--- src/rtl/branch_resolve_queue_pkg.sv ---
// Shared types for the branch resolve queue: predictor index, PC and queue entry.
package branch_resolve_queue_pkg;
  localparam int IDX_W = 10;
  localparam int PC_W  = 32;

  typedef logic [IDX_W-1:0] bp_idx_t;
  typedef logic [PC_W-1:0]  bp_pc_t;

  typedef struct packed {
    bp_idx_t idx;
    logic    pred;
    bp_pc_t  alt_pc;
  } bq_entry_t;
endpackage

--- src/rtl/branch_resolve_queue_if.sv ---
// Fetch/execute-facing bundle of the branch resolve queue.
interface branch_resolve_queue_if #(parameter int DEPTH = 4);
  import branch_resolve_queue_pkg::*;
  localparam int CNT_W = $clog2(DEPTH) + 1;

  logic             flush;
  logic             alloc;
  bp_idx_t          alloc_idx;
  logic             alloc_pred;
  bp_pc_t           alloc_alt_pc;
  logic             alloc_ready;
  logic             resolve_valid;
  logic             resolve_taken;
  logic             upd_write;
  bp_idx_t          upd_idx;
  logic             upd_taken;
  logic             mispredict;
  bp_pc_t           redirect_pc;
  logic [CNT_W-1:0] count;
  logic             underflow_err;

  modport master (
    output flush, alloc, alloc_idx, alloc_pred, alloc_alt_pc, resolve_valid, resolve_taken,
    input  alloc_ready, upd_write, upd_idx, upd_taken, mispredict, redirect_pc, count, underflow_err
  );

  modport slave (
    input  flush, alloc, alloc_idx, alloc_pred, alloc_alt_pc, resolve_valid, resolve_taken,
    output alloc_ready, upd_write, upd_idx, upd_taken, mispredict, redirect_pc, count, underflow_err
  );
endinterface

--- src/rtl/branch_resolve_queue.sv ---
// In-order queue of in-flight branch predictions; pops on resolve, drives predictor
// update and mispredict redirect through a registered output stage.
module branch_resolve_queue
  import branch_resolve_queue_pkg::*;
#(
  parameter int DEPTH = 4
) (
  input logic clk,
  input logic rst,
  branch_resolve_queue_if.slave bus
);
  localparam int AW = $clog2(DEPTH);
  localparam int PW = AW + 1;

  bq_entry_t     mem [DEPTH];
  logic [PW-1:0] head, tail, cnt;
  bq_entry_t     head_e;
  logic          full, res_ok, mis, alloc_ok;

  // Extra pointer MSB separates full (cnt==DEPTH) from empty (cnt==0).
  assign cnt      = tail - head;
  assign full     = (cnt == PW'(DEPTH));
  assign head_e   = mem[head[AW-1:0]];
  assign res_ok   = bus.resolve_valid && (cnt != '0);
  assign mis      = res_ok && (bus.resolve_taken != head_e.pred) && !bus.flush;
  assign alloc_ok = bus.alloc && !full && !bus.flush && !mis;

  assign bus.alloc_ready = !full;
  assign bus.count       = cnt;

  always_ff @(posedge clk)
    if (alloc_ok)
      mem[tail[AW-1:0]] <= '{idx: bus.alloc_idx, pred: bus.alloc_pred, alt_pc: bus.alloc_alt_pc};

  always_ff @(posedge clk or negedge rst) begin
    if (!rst) begin
      head              <= '0;
      tail              <= '0;
      bus.upd_write     <= 1'b0;
      bus.upd_idx       <= '0;
      bus.upd_taken     <= 1'b0;
      bus.mispredict    <= 1'b0;
      bus.redirect_pc   <= '0;
      bus.underflow_err <= 1'b0;
    end else begin
      // Flush or mispredict discards every younger entry in one step.
      if (bus.flush || mis) head <= tail;
      else                  head <= head + PW'(res_ok);
      tail <= tail + PW'(alloc_ok);

      bus.upd_write  <= res_ok;
      bus.mispredict <= mis;
      if (res_ok) begin
        bus.upd_idx     <= head_e.idx;
        bus.upd_taken   <= bus.resolve_taken;
        bus.redirect_pc <= head_e.alt_pc;
      end
      if (bus.resolve_valid && cnt == '0) bus.underflow_err <= 1'b1;
    end
  end
endmodule

--- src/flat_wrapper.sv ---
// flat-port wrapper written by rule: the top's interface ports become plain ports
module branch_resolve_queue_flat import branch_resolve_queue_pkg::*;
#(
  parameter int DEPTH = 4
)
  (clk, rst, bus_flush, bus_alloc, bus_alloc_idx, bus_alloc_pred, bus_alloc_alt_pc, bus_resolve_valid, bus_resolve_taken, bus_alloc_ready, bus_upd_write, bus_upd_idx, bus_upd_taken, bus_mispredict, bus_redirect_pc, bus_count, bus_underflow_err);
  branch_resolve_queue_if #(.DEPTH(DEPTH)) bus_i ();
  input logic clk;
  input logic rst;
  input wire logic [$bits(bus_i.flush)-1:0] bus_flush;
  input wire logic [$bits(bus_i.alloc)-1:0] bus_alloc;
  input wire logic [$bits(bus_i.alloc_idx)-1:0] bus_alloc_idx;
  input wire logic [$bits(bus_i.alloc_pred)-1:0] bus_alloc_pred;
  input wire logic [$bits(bus_i.alloc_alt_pc)-1:0] bus_alloc_alt_pc;
  input wire logic [$bits(bus_i.resolve_valid)-1:0] bus_resolve_valid;
  input wire logic [$bits(bus_i.resolve_taken)-1:0] bus_resolve_taken;
  output wire logic [$bits(bus_i.alloc_ready)-1:0] bus_alloc_ready;
  output wire logic [$bits(bus_i.upd_write)-1:0] bus_upd_write;
  output wire logic [$bits(bus_i.upd_idx)-1:0] bus_upd_idx;
  output wire logic [$bits(bus_i.upd_taken)-1:0] bus_upd_taken;
  output wire logic [$bits(bus_i.mispredict)-1:0] bus_mispredict;
  output wire logic [$bits(bus_i.redirect_pc)-1:0] bus_redirect_pc;
  output wire logic [$bits(bus_i.count)-1:0] bus_count;
  output wire logic [$bits(bus_i.underflow_err)-1:0] bus_underflow_err;
  assign bus_i.flush = bus_flush;
  assign bus_i.alloc = bus_alloc;
  assign bus_i.alloc_idx = bus_alloc_idx;
  assign bus_i.alloc_pred = bus_alloc_pred;
  assign bus_i.alloc_alt_pc = bus_alloc_alt_pc;
  assign bus_i.resolve_valid = bus_resolve_valid;
  assign bus_i.resolve_taken = bus_resolve_taken;
  assign bus_alloc_ready = bus_i.alloc_ready;
  assign bus_upd_write = bus_i.upd_write;
  assign bus_upd_idx = bus_i.upd_idx;
  assign bus_upd_taken = bus_i.upd_taken;
  assign bus_mispredict = bus_i.mispredict;
  assign bus_redirect_pc = bus_i.redirect_pc;
  assign bus_count = bus_i.count;
  assign bus_underflow_err = bus_i.underflow_err;
  branch_resolve_queue #(.DEPTH(DEPTH)) u_core (.clk(clk), .rst(rst), .bus(bus_i));
endmodule
--- config.mk ---
export PLATFORM = ihp-sg13g2
export DESIGN_NAME = branch_resolve_queue_flat
export DESIGN_NICKNAME = d
export VERILOG_FILES = /design/src/rtl/branch_resolve_queue_pkg.sv /design/src/rtl/branch_resolve_queue_if.sv /design/src/rtl/branch_resolve_queue.sv /design/src/flat_wrapper.sv
export SDC_FILE = /design/constraint.sdc
export NUM_CORES = 1
export LEC_CHECK = 0
export ABC_CLOCK_PERIOD_IN_PS = 1650
export BUFFER_PORTS_ARGS = -buffer_cell sg13g2_buf_2
export CORE_MARGIN = 17
export CORE_UTILIZATION = 35
export DETAILED_ROUTE_END_ITERATION = 12
export HOLD_SLACK_MARGIN = 0.12
export SLEW_MARGIN = 10
export SYNTH_ARGS = -nofsm -noshare
export SYNTH_HDL_FRONTEND = slang
export SYNTH_SLANG_ARGS = --single-unit
--- constraint.sdc ---
create_clock -name clk -period 1.65 [get_ports clk]
set_input_delay 0 -clock clk [delete_from_list [all_inputs] [get_ports clk]]
set_output_delay 0 -clock clk [all_outputs]
set_load 0.01 [all_outputs]
After elaboration in Yosys (flattened, before gate mapping). Memory sizes are Yosys's and may differ from the RTL's. Index checks and enable logic that the tools add are counted.

Output and inout port bits: 50. Memories kept: 1. RAM bits: 172. Register bits after elaboration: 52.

Memory list: u_core.mem (depth 4, width 43, rd ports 1, clocked after Yosys merged registers in 0, wr ports 1, line branch_resolve_queue.sv:15) `bq_entry_t mem [DEPTH];`.

Equal/unequal tests: 2. Multiplexer cells: 3. Reductions and logical operators: 13. $add $sub $neg: 3.

Operator list (number): $logic_and A1 B1 Y1 (7); $add A3 B1 Y3 (2); $eq A3 B3 Y1 const B (1); $logic_not A1 Y1 (3); $logic_not A3 Y1 (1); $mux W3 (1); $reduce_bool A3 Y1 (1); $sub A3 B3 Y3 (1); $mux W1 (2); $logic_or A1 B1 Y1 (1); $ne A1 B1 Y1 (1).

Longest topological paths before layout. Gate-level depths: netlist of the first run.

Depth after elaboration: 9. Gate-level depth with buffers: 10.

Worst setup path before layout of the first run. Ideal clock, no wire load.

Path kind: register to register. Start point: register u_core.head[0]. End point: memory u_core.mem[1][32] in the netlist's numbering. Arrival time: 1.212 ns. Period minus slack after synthesis: 1.333 ns. Cell stages (with the launch flop): 10. Slack: 0.317 ns. Cells stage by stage: dfrbpq_1 -> buf_2 -> mux2_1 -> mux2_1 -> nand4_1 -> buf_8 -> nand4_1 -> buf_4 -> buf_8 -> mux2_1.

Longest elaborated chain between the ends: 9. Elaborated cells on any way between the ends: 15.

RTL lines: start, declared (line branch_resolve_queue.sv:16) `logic [PW-1:0] head, tail, cnt;`; start signal, assigned (line branch_resolve_queue.sv:47) `if (bus.flush || mis) head <= tail;`; start signal, assigned (line branch_resolve_queue.sv:48) `else head <= head + PW'(res_ok);`; $sub A3 B3 Y3 (line branch_resolve_queue.sv:21) `assign cnt = tail - head;`; $reduce_bool A3 Y1 (line branch_resolve_queue.sv:24) `assign res_ok = bus.resolve_valid && (cnt != '0);`; $logic_and A1 B1 Y1 (line branch_resolve_queue.sv:24); $logic_and A1 B1 Y1 (2 in series) (line branch_resolve_queue.sv:25) `assign mis = res_ok && (bus.resolve_taken != head_e.pred) && !bus.flush;`; $logic_not A1 Y1 (line branch_resolve_queue.sv:26) `assign alloc_ok = bus.alloc && !full && !bus.flush && !mis;`; $logic_and A1 B1 Y1 (*) (line branch_resolve_queue.sv:26); $mux W1 (*) (line branch_resolve_queue.sv:32) `if (alloc_ok)`; $mux W1 (implied by the code) (*) (line branch_resolve_queue.sv:33) `mem[tail[AW-1:0]] <= '{idx: bus.alloc_idx, pred: bus.alloc_pred, alt_pc: bus.alloc_alt_pc};`; end, declared (line branch_resolve_queue.sv:15).

Mark *: on every way between the ends. The rest lies on a longest branch, timed or not.

Final worst setup path of the first run.
Start point: register u_core.head[0]. End point: register, netlist name u_core.bus.redirect_pc[23].

Longest elaborated chain between the ends: 3. Elaborated cells on any way between the ends: 4.

RTL lines (line): $sub A3 B3 Y3 (branch_resolve_queue.sv:21); $reduce_bool A3 Y1 (branch_resolve_queue.sv:24); $logic_and A1 B1 Y1 (branch_resolve_queue.sv:24).

Several ways; a longest one is shown, not always the timed one. A chain may end at the register's enable or synchronous reset.

==> summary.md, run 1 <==
| Metric | Value |
|---|---|
| Synth Warn # | `1` |
| Most common cell on crit path | `buf_1` |
| Crit end category | `flip-flop` |
| Max Fanout on Critical Path | `8` |
| RR Endpoint | `u_core.bus.redirect_pc[23]` |
| Die H | `259.0 um` |
| Period Utilization, post-route | `0.9415` |
| Final setup violation count | `0` |
| Min setup slack post-route | `0.09660 ns` |
| Gpl congestion | `0.4803` |
| CP Cell Sequence | `buf_1, buf_1, mux4_1, mux2_1` |
| Syn avg cell area | `30.88 sq um` |
| Worst-margin pin slew | `0.4280 ns` |
| Post-Synthesis Cells | `574` |
| Worst skew pair latency | `0.30 ns` |
| ANT cells | `0` |
| FF-to-FF setup slack | `0.1 ns` |
| Final Max Tran Viols | `0` |
| Vias in the first global route | `6,116` |
| Die ar. | `0.06710 sq mm` |
| Critical path class | `reg2reg` |
| R2R cell count | `4` |
| Seq/Total Area, Yosys | `0.6191` |
| VDD IR max | `0.01214 V` |
| Worst Skew | `0.006975 ns` |
| WP buf/inv | `2` |
| Required time of the critical path | `1.83 ns` |
| Seq cells post-synth | `224` |
| Final worst path period need | `1.553 ns` |
| Crit path max-delay family | `buffers and inverters` |
| Post-Route WL | `29.37 mm` |
| Worst r2r src | `u_core.head[0]` |
| Clock transition at path regs | `0.03 ns` |
| Floorplan row count | `59` |
| Taps Inserted | `0` |
| Largest stage delay, worst path | `0.42 ns` |
| CP Launch Type | `flip-flop` |
| Slowest stage cell, crit path | `buf_1` |
| Outcome | `complete, no violations` |
| Hold Path Class | `reg2reg` |
| Wire length per cell | `30.72 um` |
| P&R area growth vs syn | `26.02%` |
| Setup_tns | `0 ns` |
| Max Fclk | `643.7 MHz` |
| RSZ-0062 raised after global routing | `no` |
| Num CTS Buffers | `33` |
| Hold Vio Cnt, Final | `0` |
| Initial core utilization | `0.3538` |
| Worst Hold Path EP | `u_core.bus.underflow_err` |
| Detailed Place HPWL | `21.89 mm` |
| DRT Pass-1 Iters | `4` |
| CTS Root Cell | `buf_8` |
| Initial drt markers | `157` |
| Die Wd | `259.0 um` |
| Arrival @ worst endpoint | `1.73 ns` |
| Pin count of the biggest net entering global routing | `9` |
| # IOs | `99` |
| Synthesized cell area | `0.01772 sq mm` |
| Max H-tree Level | `2` |
| Max-fanout violation count | `0` |
| Global-route wire length before repair | `44.91 mm` |
| Share of layout cells above drive strength 1 | `0.1789` |
| Vias | `5,278` |
| Max_cap viols | `0` |
| Core Area | `0.05010 sq mm` |
| Leak | `1920 nW` |
| Hold Crit Depth | `2` |
| Netlist cell types | `20` |
| # DRC | `0` |
| Max-slew headroom | `0.8293` |
| Overall Global Routing Usage | `0.05816` |
| Grt ovf | `0` |
| Final nets | `1,007` |
| Drt via density | `5.521` |
| Initial antenna violation count | `0` |
| Cell Pwr Density | `986.8 mW/mm^2` |
| Pre-CTS setup slack | `0.06312 ns` |
| Max clock buf depth | `3` |
| Port-buffer cells | `98` |
| CTS sink count | `224` |
| CTS tree | `done` |
| Hold path startpoint | `u_core.bus.underflow_err` |
| Post-DRT Antenna Nets | `0` |
==> flip-flops by register name, indices dropped and copies added (netlist names) <==
signal,cells
u_core.head,3
u_core.tail,3
u_core.bus.redirect_pc,32
u_core.bus.underflow_err,1
u_core.bus.upd_idx,10
u_core.bus.mispredict,1
u_core.mem,172
u_core.bus.upd_write,1
u_core.bus.upd_taken,1
==> worst min-delay path: stages (launching register included) <==
cell,delay (ns)
dfrbpq_1,0.17
inv_1,0.03
o21ai_1,0.04
==> cell type report <==
cell class | instances | area (sq um)
Clock buffer | 33 | 1388
Fill cell | 2764 | 27760
Inverter | 4 | 21.77
Multi-Input combinational cell | 303 | 6047
Sequential cell | 224 | 10970
Tie cell | 172 | 1248
Timing Repair Buffer | 220 | 2658
==> layout by cell type (no fill, tap or decap), drive strengths merged, types with 4 or more instances in the layout <==
cell         instances
nand4                7
mux4                42
tiehi              172
nor2b                5
mux2               222
buf                204
dlygate4sd3         49
inv                  4
xnor2                8
dfrbpq             224
==> repair_timing <==
item / 4_1_cts / 5_1_grt
resized for setup: 0 / 1
setup buffers: 0 / 2
setup endpoints to repair: 0 / 24
endpoints found under the hold margin: 189 / 0
hold buffers: 49 / 0
==> synthesized netlist by cell type <==
master	count	area, sq um
buf_1	8	58.06
buf_2	9	81.65
buf_4	6	87.09
buf_8	19	448.2
dfrbpq_1	224	10970
inv_1	4	21.77
mux2_1	222	4028
mux4_1	42	1600
nand2_1	3	21.77
nand2b_1	3	27.22
nand3_1	3	27.22
nand3b_1	1	12.70
nand4_1	7	76.20
nor2_1	3	21.77
nor2b_1	5	45.36
o21ai_1	2	18.14
or2_1	1	9.072
tiehi	1	7.258
xnor2_1	8	116.1
xor2_1	3	43.55
==> stage by stage <==
step / hold WS, ns / cells / utilization / power, mW / area, sq um
floorplan: 0.05585 / 745 / - / 16.26 / 18970
global placement: 0.1416 / 872 / 0.4019 / 17.87 / 20130
detailed placement: 0.1418 / 872 / 0.4019 / 17.95 / 20130
CTS: 0.2554 / 954 / 0.4455 / 22.27 / 22320
global route: 0.2613 / 956 / 0.4459 / 23.04 / 22340
finish: 0.2797 / 956 / 0.4459 / 22.04 / 22340
==> per-layer routing <==
| layer | global-route usage | vias up | share of wire | wire (um) |
|---|---|---|---|---|
| Metal1 | - | 2935 | - | - |
| Metal2 | 0.1309 | 2335 | 0.51 | 15070 |
| Metal3 | 0.1040 | 8 | 0.49 | 14280 |
| Metal4 | 0 | 0 | 0.00085 | 25 |
| Metal5 | 0 | - | 0 | 0 |
==> logic make-up after synthesis <==
family                 Yosys count  synth area share
multiplexers                   264            0.3175
flip-flops                     224            0.6191
buffers and inverters           46           0.03931
AND/OR/NAND/NOR                 26           0.01361
XOR/XNOR                        11          0.009008
AO/OA/AOI/OAI                    2          0.001024
other                            1         0.0004095
==> power breakdown <==
part | switching [mW] | internal, mW
Clock | 1.50 | 2.67
Sequential | 0.911 | 11.1
Combinational | 1.99 | 3.90
==> worst max-delay path by stage <==
stage                              start                          to  slack (ns)  depth (start not counted)
after floorplan           u_core.head[0]           u_core.mem[1][32]        0.32                          9
after global placement    u_core.head[0]  u_core.bus.redirect_pc[23]        0.11                          4
after detailed placement  u_core.head[0]  u_core.bus.redirect_pc[23]        0.06                          4
after CTS                 u_core.head[0]  u_core.bus.redirect_pc[23]        0.05                          4
after global routing      u_core.head[0]  u_core.bus.redirect_pc[23]       0.002                          4
final                     u_core.head[0]  u_core.bus.redirect_pc[23]         0.1                          4
Power figures use the tool's default switching activity.
==> run 2: changes to the inputs <==
==> constraint.sdc (replaced) <==
create_clock -name clk -period 1.65 [get_ports clk]
set_input_delay 0.0825 -clock clk [delete_from_list [all_inputs] [get_ports clk]]
set_output_delay 0.0825 -clock clk [all_outputs]
set_load 0.01 [all_outputs]
==> summary.md, run 2 (synthesis results as in run 1) <==
| Metric | Value |
|---|---|
| Global-route wire length before repair | `44.89 mm (about the same)` |
| Drt via density | `5.558 (+0.67%)` |
| # IOs | `99 (unchanged)` |
| Taps Inserted | `0 (unchanged)` |
| CTS tree | `done` |
| Final setup violation count | `0 (unchanged)` |
| Overall Global Routing Usage | `0.05859 (+0.0004306)` |
| Num CTS Buffers | `33 (unchanged)` |
| Initial core utilization | `0.3538 (unchanged)` |
| Post-DRT Antenna Nets | `0 (unchanged)` |
| Worst skew pair latency | `0.30 ns (about the same)` |
| RSZ-0062 raised after global routing | `no` |
| Floorplan row count | `59 (unchanged)` |
| Initial antenna violation count | `0 (unchanged)` |
| Number of flip-flops in the largest register | `172 (unchanged)` |
| Filler instances | `2,779 (+0.54%)` |
| Crit end category | `flip-flop` |
| CTS Root Cell | `buf_8` |
| Max clock buf depth | `3 (unchanged)` |
| Sequential Area | `0.01098 sq mm (about the same)` |
| Max H-tree Level | `2 (unchanged)` |
| Wire length per cell | `31.18 um (+1.5%)` |
| Max-slew headroom | `0.8267 (-0.002598)` |
| Most frequent cells in the layout | `dfrbpq_1, mux2_1, tiehi` |
| Area of the multi-input gates | `0.006047 sq mm (unchanged)` |
| Port-buffer cells | `98 (unchanged)` |
| Post-Route WL | `29.75 mm (+1.3%)` |
| Max Fanout on Critical Path | `8 (unchanged)` |
| DRT Pass-1 Iters | `4 (unchanged)` |
| Wl on Metal2 | `15.10 mm (+0.22%)` |
| Grt ovf | `0 (unchanged)` |
| Hold Vio Cnt, Final | `0 (unchanged)` |
| Leak | `1923 nW (+0.16%)` |
| Final nets | `1,005 (-0.20%)` |
| Required time of the critical path | `1.83 ns (about the same)` |
| Setup_tns | `0 ns (unchanged)` |
| Share of layout cells above drive strength 1 | `0.1792 (+0.0003750)` |
| Vias in the first global route | `6,173 (+0.93%)` |
| Die H | `259.0 um (unchanged)` |
| Clock transition at path regs | `0.03 ns (about the same)` |
| Arrival @ worst endpoint | `1.69 ns (-0.04 ns)` |
| Worst Skew | `0.004813 ns (-0.002162 ns)` |
| Worst-margin pin slew | `0.4345 ns (+0.006514 ns)` |
| Total power | `22.03 mW (about the same)` |
| Initial drt markers | `107 (-32%)` |
| VDD IR max | `0.009412 V (-22%)` |
| Vias | `5,302 (+0.45%)` |
| Cell Pwr Density | `990.7 mW/mm^2 (+0.39%)` |
| Non-Filler Instances | `954 (-0.21%)` |
| Period Utilization, post-route | `0.9154 (-0.02603)` |
| ANT cells | `0 (unchanged)` |
| Detailed Place HPWL | `21.89 mm (about the same)` |
| Hold_ws | `0.2814 ns (+0.001637 ns)` |
| # DRC | `0 (unchanged)` |
| Cells after DPL | `869 (-0.34%)` |
| Gpl congestion | `0.4814 (+0.23%)` |
| CTS sink count | `224 (unchanged)` |
| Die ar. | `0.06710 sq mm (unchanged)` |
| Post-route core utilization | `0.4440 (-0.001883)` |
| Critical path class | `reg2reg` |
| Max-fanout violation count | `0 (unchanged)` |
| Commonest non-fill, non-tap cell in the layout | `dfrbpq_1` |
| Final worst path period need | `1.510 ns (-0.04294 ns)` |
| Max_cap viols | `0 (unchanged)` |
| Die Wd | `259.0 um (unchanged)` |
| Final Max Tran Viols | `0 (unchanged)` |
| Max Fclk | `662.1 MHz (+2.8%)` |
| Hold Path Class | `reg2reg` |
| WL Metal3 | `14.56 mm (+1.9%)` |
| CP Launch Type | `flip-flop` |
| Pin count of the biggest net entering global routing | `9 (unchanged)` |
| Core Area | `0.05010 sq mm (unchanged)` |
| Outcome | `complete, no violations` |
| P&R area growth vs syn | `25.49%` |
| Metal4 WL | `86 um (+240%)` |
-- run 2: changes by cell type in the layout (fill, tap and decap cells not counted), sizes merged --
| cell | change |
|---|---|
| buf | -1 |
| dlygate4sd3 | -1 |
-- run 2: area by class of cell --
class / count / area share
Inverter: 4 / 0.0009789
Sequential cell: 224 / 0.4934
Tie cell: 172 / 0.05612
Multi-Input combinational cell: 303 / 0.2719
Clock buffer: 33 / 0.06240
Timing Repair Buffer: 218 / 0.1152
-- run 2: per-stage QoR --
step / instance area (sq um) / setup WS [ns]
5_1_grt: 22240 / 0.007684
2_1_floorplan: 18970 / 0.3167
4_1_cts: 22200 / 0.07407
3_3_place_gp: 20030 / 0.09662
6_report: 22240 / 0.1395
3_5_place_dp: 20030 / 0.08989
-- run 2: path summary, 6_finish.rpt --
kind                                          start                          to  slack (ns)  cells past startpoint
max                                  u_core.head[0]           u_core.mem[0][23]        0.14                      8
min                        u_core.bus.underflow_err    u_core.bus.underflow_err        0.28                      2
max reg2reg                          u_core.head[0]           u_core.mem[0][23]        0.14                      8
min reg2reg                u_core.bus.underflow_err    u_core.bus.underflow_err        0.28                      2
max in group asynchronous                       rst  u_core.bus.redirect_pc[31]        0.72                      4
min in group asynchronous                       rst              u_core.tail[2]        0.40                      2
-- run 2: routing by layer --
layer   global-route usage  vias to the layer above  share of wire
Metal5                   0                        -              0
Metal4                   0                        0         0.0029
Metal3              0.1064                       13           0.49
Metal2              0.1298                     2357           0.51
Metal1                   -                     2932              -
-- run 2: worst max-delay path, cell delays in order (launching register included) --
cell      delay, ns
dfrbpq_2       0.22
mux2_1         0.17
mux2_1         0.14
nand4_1        0.25
nand4_1        0.13
buf_4          0.13
buf_8          0.10
buf_8          0.10
mux2_1         0.16
-- run 2: repair_timing --
action / CTS / global route
hold buffers: 48 / 0
setup endpoints to repair: 0 / 97
gates resized for setup: 0 / 3
setup buffers: 0 / 4
endpoints found under the hold margin: 181 / 0
-- run 2: where the power goes --
group / internal, mW / total (mW) / switching, mW
Combinational: 3.84 / 5.84 / 2.00
Sequential: 11.1 / 12.0 / 0.913
Clock: 2.67 / 4.20 / 1.53
Total: 17.6 / 22.0 / 4.45
==> run 3: changes to the inputs <==
--- a/config.mk
+++ b/config.mk
@@ -6,11 +6,14 @@
 export NUM_CORES = 1
 export LEC_CHECK = 0
 export ABC_CLOCK_PERIOD_IN_PS = 1650
-export BUFFER_PORTS_ARGS = -buffer_cell sg13g2_buf_2
+export CELL_PAD_IN_SITES_DETAIL_PLACEMENT = 0
+export CELL_PAD_IN_SITES_GLOBAL_PLACEMENT = 1
 export CORE_MARGIN = 17
 export CORE_UTILIZATION = 35
 export DETAILED_ROUTE_END_ITERATION = 12
+export DONT_BUFFER_PORTS = 1
 export HOLD_SLACK_MARGIN = 0.12
+export PLACE_DENSITY_LB_ADDON = 0.1
 export SLEW_MARGIN = 10
 export SYNTH_ARGS = -nofsm -noshare
 export SYNTH_HDL_FRONTEND = slang
==> summary.md, run 3 (synthesis results as in run 1) <==
| Metric | Value |
|---|---|
| Max-slew headroom | `0.8070 (-0.01972)` |
| Most common cell on crit path | `mux2_1` |
| Int Power | `17.31 mW (-1.6%)` |
| CP Cell Sequence | `mux2_1, mux2_1, nand4_1, nand4_1, buf_2, buf_4, buf_8, mux2_1` |
| Worst r2r src | `u_core.head[0]` |
| Arrival @ worst endpoint | `1.69 ns (about the same)` |
| Largest stage delay, worst path | `0.22 ns (-0.03 ns)` |
| CP Launch Type | `flip-flop` |
| Initial core utilization | `0.3538 (unchanged)` |
| # IOs | `99 (unchanged)` |
| CTS tree | `done` |
| RSZ-0062 raised after global routing | `no` |
| Num CTS Buffers | `33 (unchanged)` |
| Final nets | `904 (-10%)` |
| Final Max Tran Viols | `0 (unchanged)` |
| Number of flip-flops in the largest register | `172 (unchanged)` |
| Max H-tree Level | `2 (unchanged)` |
| Setup_tns | `0 ns (unchanged)` |
| Hold path startpoint | `bus_resolve_valid` |
| Clock share of power | `0.193 (+0.002)` |
| Vias | `5,075 (-4.3%)` |
| Vias in the first global route | `5,718 (-7.4%)` |
| Pin count of the biggest net entering global routing | `53 (+44)` |
| Cell Pwr Density | `1018 mW/mm^2 (+2.7%)` |
| Max clock buf depth | `3 (unchanged)` |
| P&R area growth vs syn | `20.63%` |
| Flop pwr share | `0.560 (+0.016)` |
| Detailed Place HPWL | `22.09 mm (+0.88%)` |
| Initial antenna violation count | `0 (unchanged)` |
| Critical path class | `reg2reg` |
| Wl on Metal2 | `16.63 mm (+10%)` |
| Max_cap viols | `0 (unchanged)` |
| Worst Hold Path EP | `u_core.tail[0]` |
| Port-buffer cells | `0 (-100%)` |
| RR Endpoint | `u_core.mem[0][33]` |
| Wire length per cell | `36.18 um (+16%)` |
| Clock transition at path regs | `0.03 ns (about the same)` |
| Overall Global Routing Usage | `0.06070 (+0.002110)` |
| Min setup slack post-route | `0.1416 ns (+0.002044 ns)` |
| Die H | `259.0 um (unchanged)` |
| Post-Route WL | `30.86 mm (+3.8%)` |
| Die Wd | `259.0 um (unchanged)` |
| Metal4 WL | `129 um (+50%)` |
| WP buf/inv | `3 (unchanged)` |
| Max-fanout violation count | `1 (+1)` |
| Hold Vio Cnt, Final | `0 (unchanged)` |
| Share of layout cells above drive strength 1 | `0.09027 (-0.08898)` |
| R2R cell count | `8 (unchanged)` |
| Hold Crit Depth | `4 (+2)` |
| Most frequent cells in the layout | `mux2_1, dfrbpq_1, tiehi` |
| Post-DRT Antenna Nets | `0 (unchanged)` |
| Crit path max-delay family | `multiplexers` |
| Worst Skew | `0.006149 ns (+0.001336 ns)` |
| FF-to-FF setup slack | `0.14 ns (about the same)` |
| Final worst path period need | `1.508 ns (-0.002044 ns)` |
| Taps Inserted | `0 (unchanged)` |
| Pre-CTS setup slack | `0.05568 ns (-0.03421 ns)` |
| VDD IR max | `0.009542 V (+1.4%)` |
| Worst-margin pin slew | `0.4840 ns (+0.04944 ns)` |
| WL Metal3 | `14.11 mm (-3.1%)` |
| Comb power frac | `0.247 (-0.018)` |
| Max Fanout on Critical Path | `6 (-2)` |
| CTS sink count | `224 (unchanged)` |
| # DRC | `0 (unchanged)` |
| Hold_ws | `0.1966 ns (-0.08474 ns)` |
| Slowest stage cell, crit path | `dfrbpq_2` |
| Sw Ratio | `0.2045 (+0.002758)` |
| Outcome | `finished, violations left` |
| Gpl congestion | `0.4794 (-0.42%)` |
| Post-route core utilization | `0.4268 (-0.01720)` |
| DRT Pass-1 Iters | `4 (unchanged)` |
| Required time of the critical path | `1.83 ns (about the same)` |
| Initial drt markers | `187 (+75%)` |
| Grt ovf | `0 (unchanged)` |
| ANT cells | `0 (unchanged)` |
| Final setup violation count | `0 (unchanged)` |
| Global-route wire length before repair | `45.80 mm (+2.0%)` |
| Area after DPL | `0.01910 sq mm (-4.6%)` |
| Failing checks | `max-fanout violations` |
| Die ar. | `0.06710 sq mm (unchanged)` |
| Worst skew pair latency | `0.30 ns (about the same)` |
| Max Fclk | `662.9 MHz (+0.14%)` |
| Hold Path Class | `in2reg` |
| Leak | `1971 nW (+2.5%)` |
| Cell area after layout | `0.02138 sq mm (-3.9%)` |
| Switching power | `4.450 mW (about the same)` |
| CTS Root Cell | `buf_8` |
| Period Utilization, post-route | `0.9142 (-0.001239)` |
| Core Area | `0.05010 sq mm (unchanged)` |
| Drt via density | `5.950 (+7.1%)` |
| Crit end category | `flip-flop` |
| Floorplan row count | `59 (unchanged)` |
==> run 3: changes by cell type in the layout (fill, tap and decap cells not counted), sizes merged <==
cell	previous run	this run
dlygate4sd3	48	49
buf	203	101
==> run 3: worst max path at each step <==
| stage | from | cells after the start | slack, ns | endpoint |
|---|---|---|---|---|
| global placement | u_core.head[0] | 7 | 0.05 | u_core.mem[3][30] |
| CTS | u_core.head[0] | 7 | 0.04 | u_core.mem[1][31] |
| detailed placement | u_core.head[0] | 7 | 0.06 | u_core.mem[1][24] |
| floorplan | u_core.head[0] | 9 | 0.32 | u_core.mem[1][32] |
| global route | u_core.tail[2] | 8 | 0.02 | u_core.mem[0][33] |
| finish | u_core.head[0] | 8 | 0.14 | u_core.mem[0][33] |
==> run 3: repair_timing <==
action	in CTS	in global routing
endpoints found under the setup margin	0	135
setup buffers	0	5
gates resized for setup	0	2
hold buffers	48	2
hold endpoints to repair	236	52
==> run 3: worst register-to-register path, stage by stage (launching register included) <==
cell,delay [ns]
dfrbpq_2,0.22
mux2_1,0.18
mux2_1,0.14
nand4_1,0.22
nand4_1,0.13
buf_2,0.11
buf_4,0.13
buf_8,0.10
mux2_1,0.16
==> run 3: per-layer routing <==
metal / vias up / track usage / part of all wire
Metal5: - / 0 / 0
Metal4: 0 / 0 / 0.0042
Metal3: 22 / 0.1021 / 0.46
Metal2: 2318 / 0.1447 / 0.54
Metal1: 2735 / - / -
==> run 3: cell type report <==
cell class | count | area, sq um
Clock buffer | 33 | 1388
Inverter | 4 | 21.77
Tie cell | 172 | 1248
Timing Repair Buffer | 117 | 1698
Sequential cell | 224 | 10980
Multi-Input combinational cell | 303 | 6047
Fill cell | 2788 | 28720
==> run 3: per-stage QoR <==
stage,std cells,power (mW)
6_report,853,21.76
5_1_grt,853,22.74
4_1_cts,846,21.93
3_5_place_dp,765,17.56
3_3_place_gp,765,17.45
2_1_floorplan,745,16.26
==> run 3: power by group through the flow <==
stage               Combinational, mW  Clock, mW  Sequential, mW
finish                           5.37       4.21            12.2
global route                     5.82       4.47            12.4
CTS                              5.39       4.29            12.3
detailed placement               5.26          0            12.3
global placement                 5.23          0            12.2
floorplan                        4.46          0            11.8
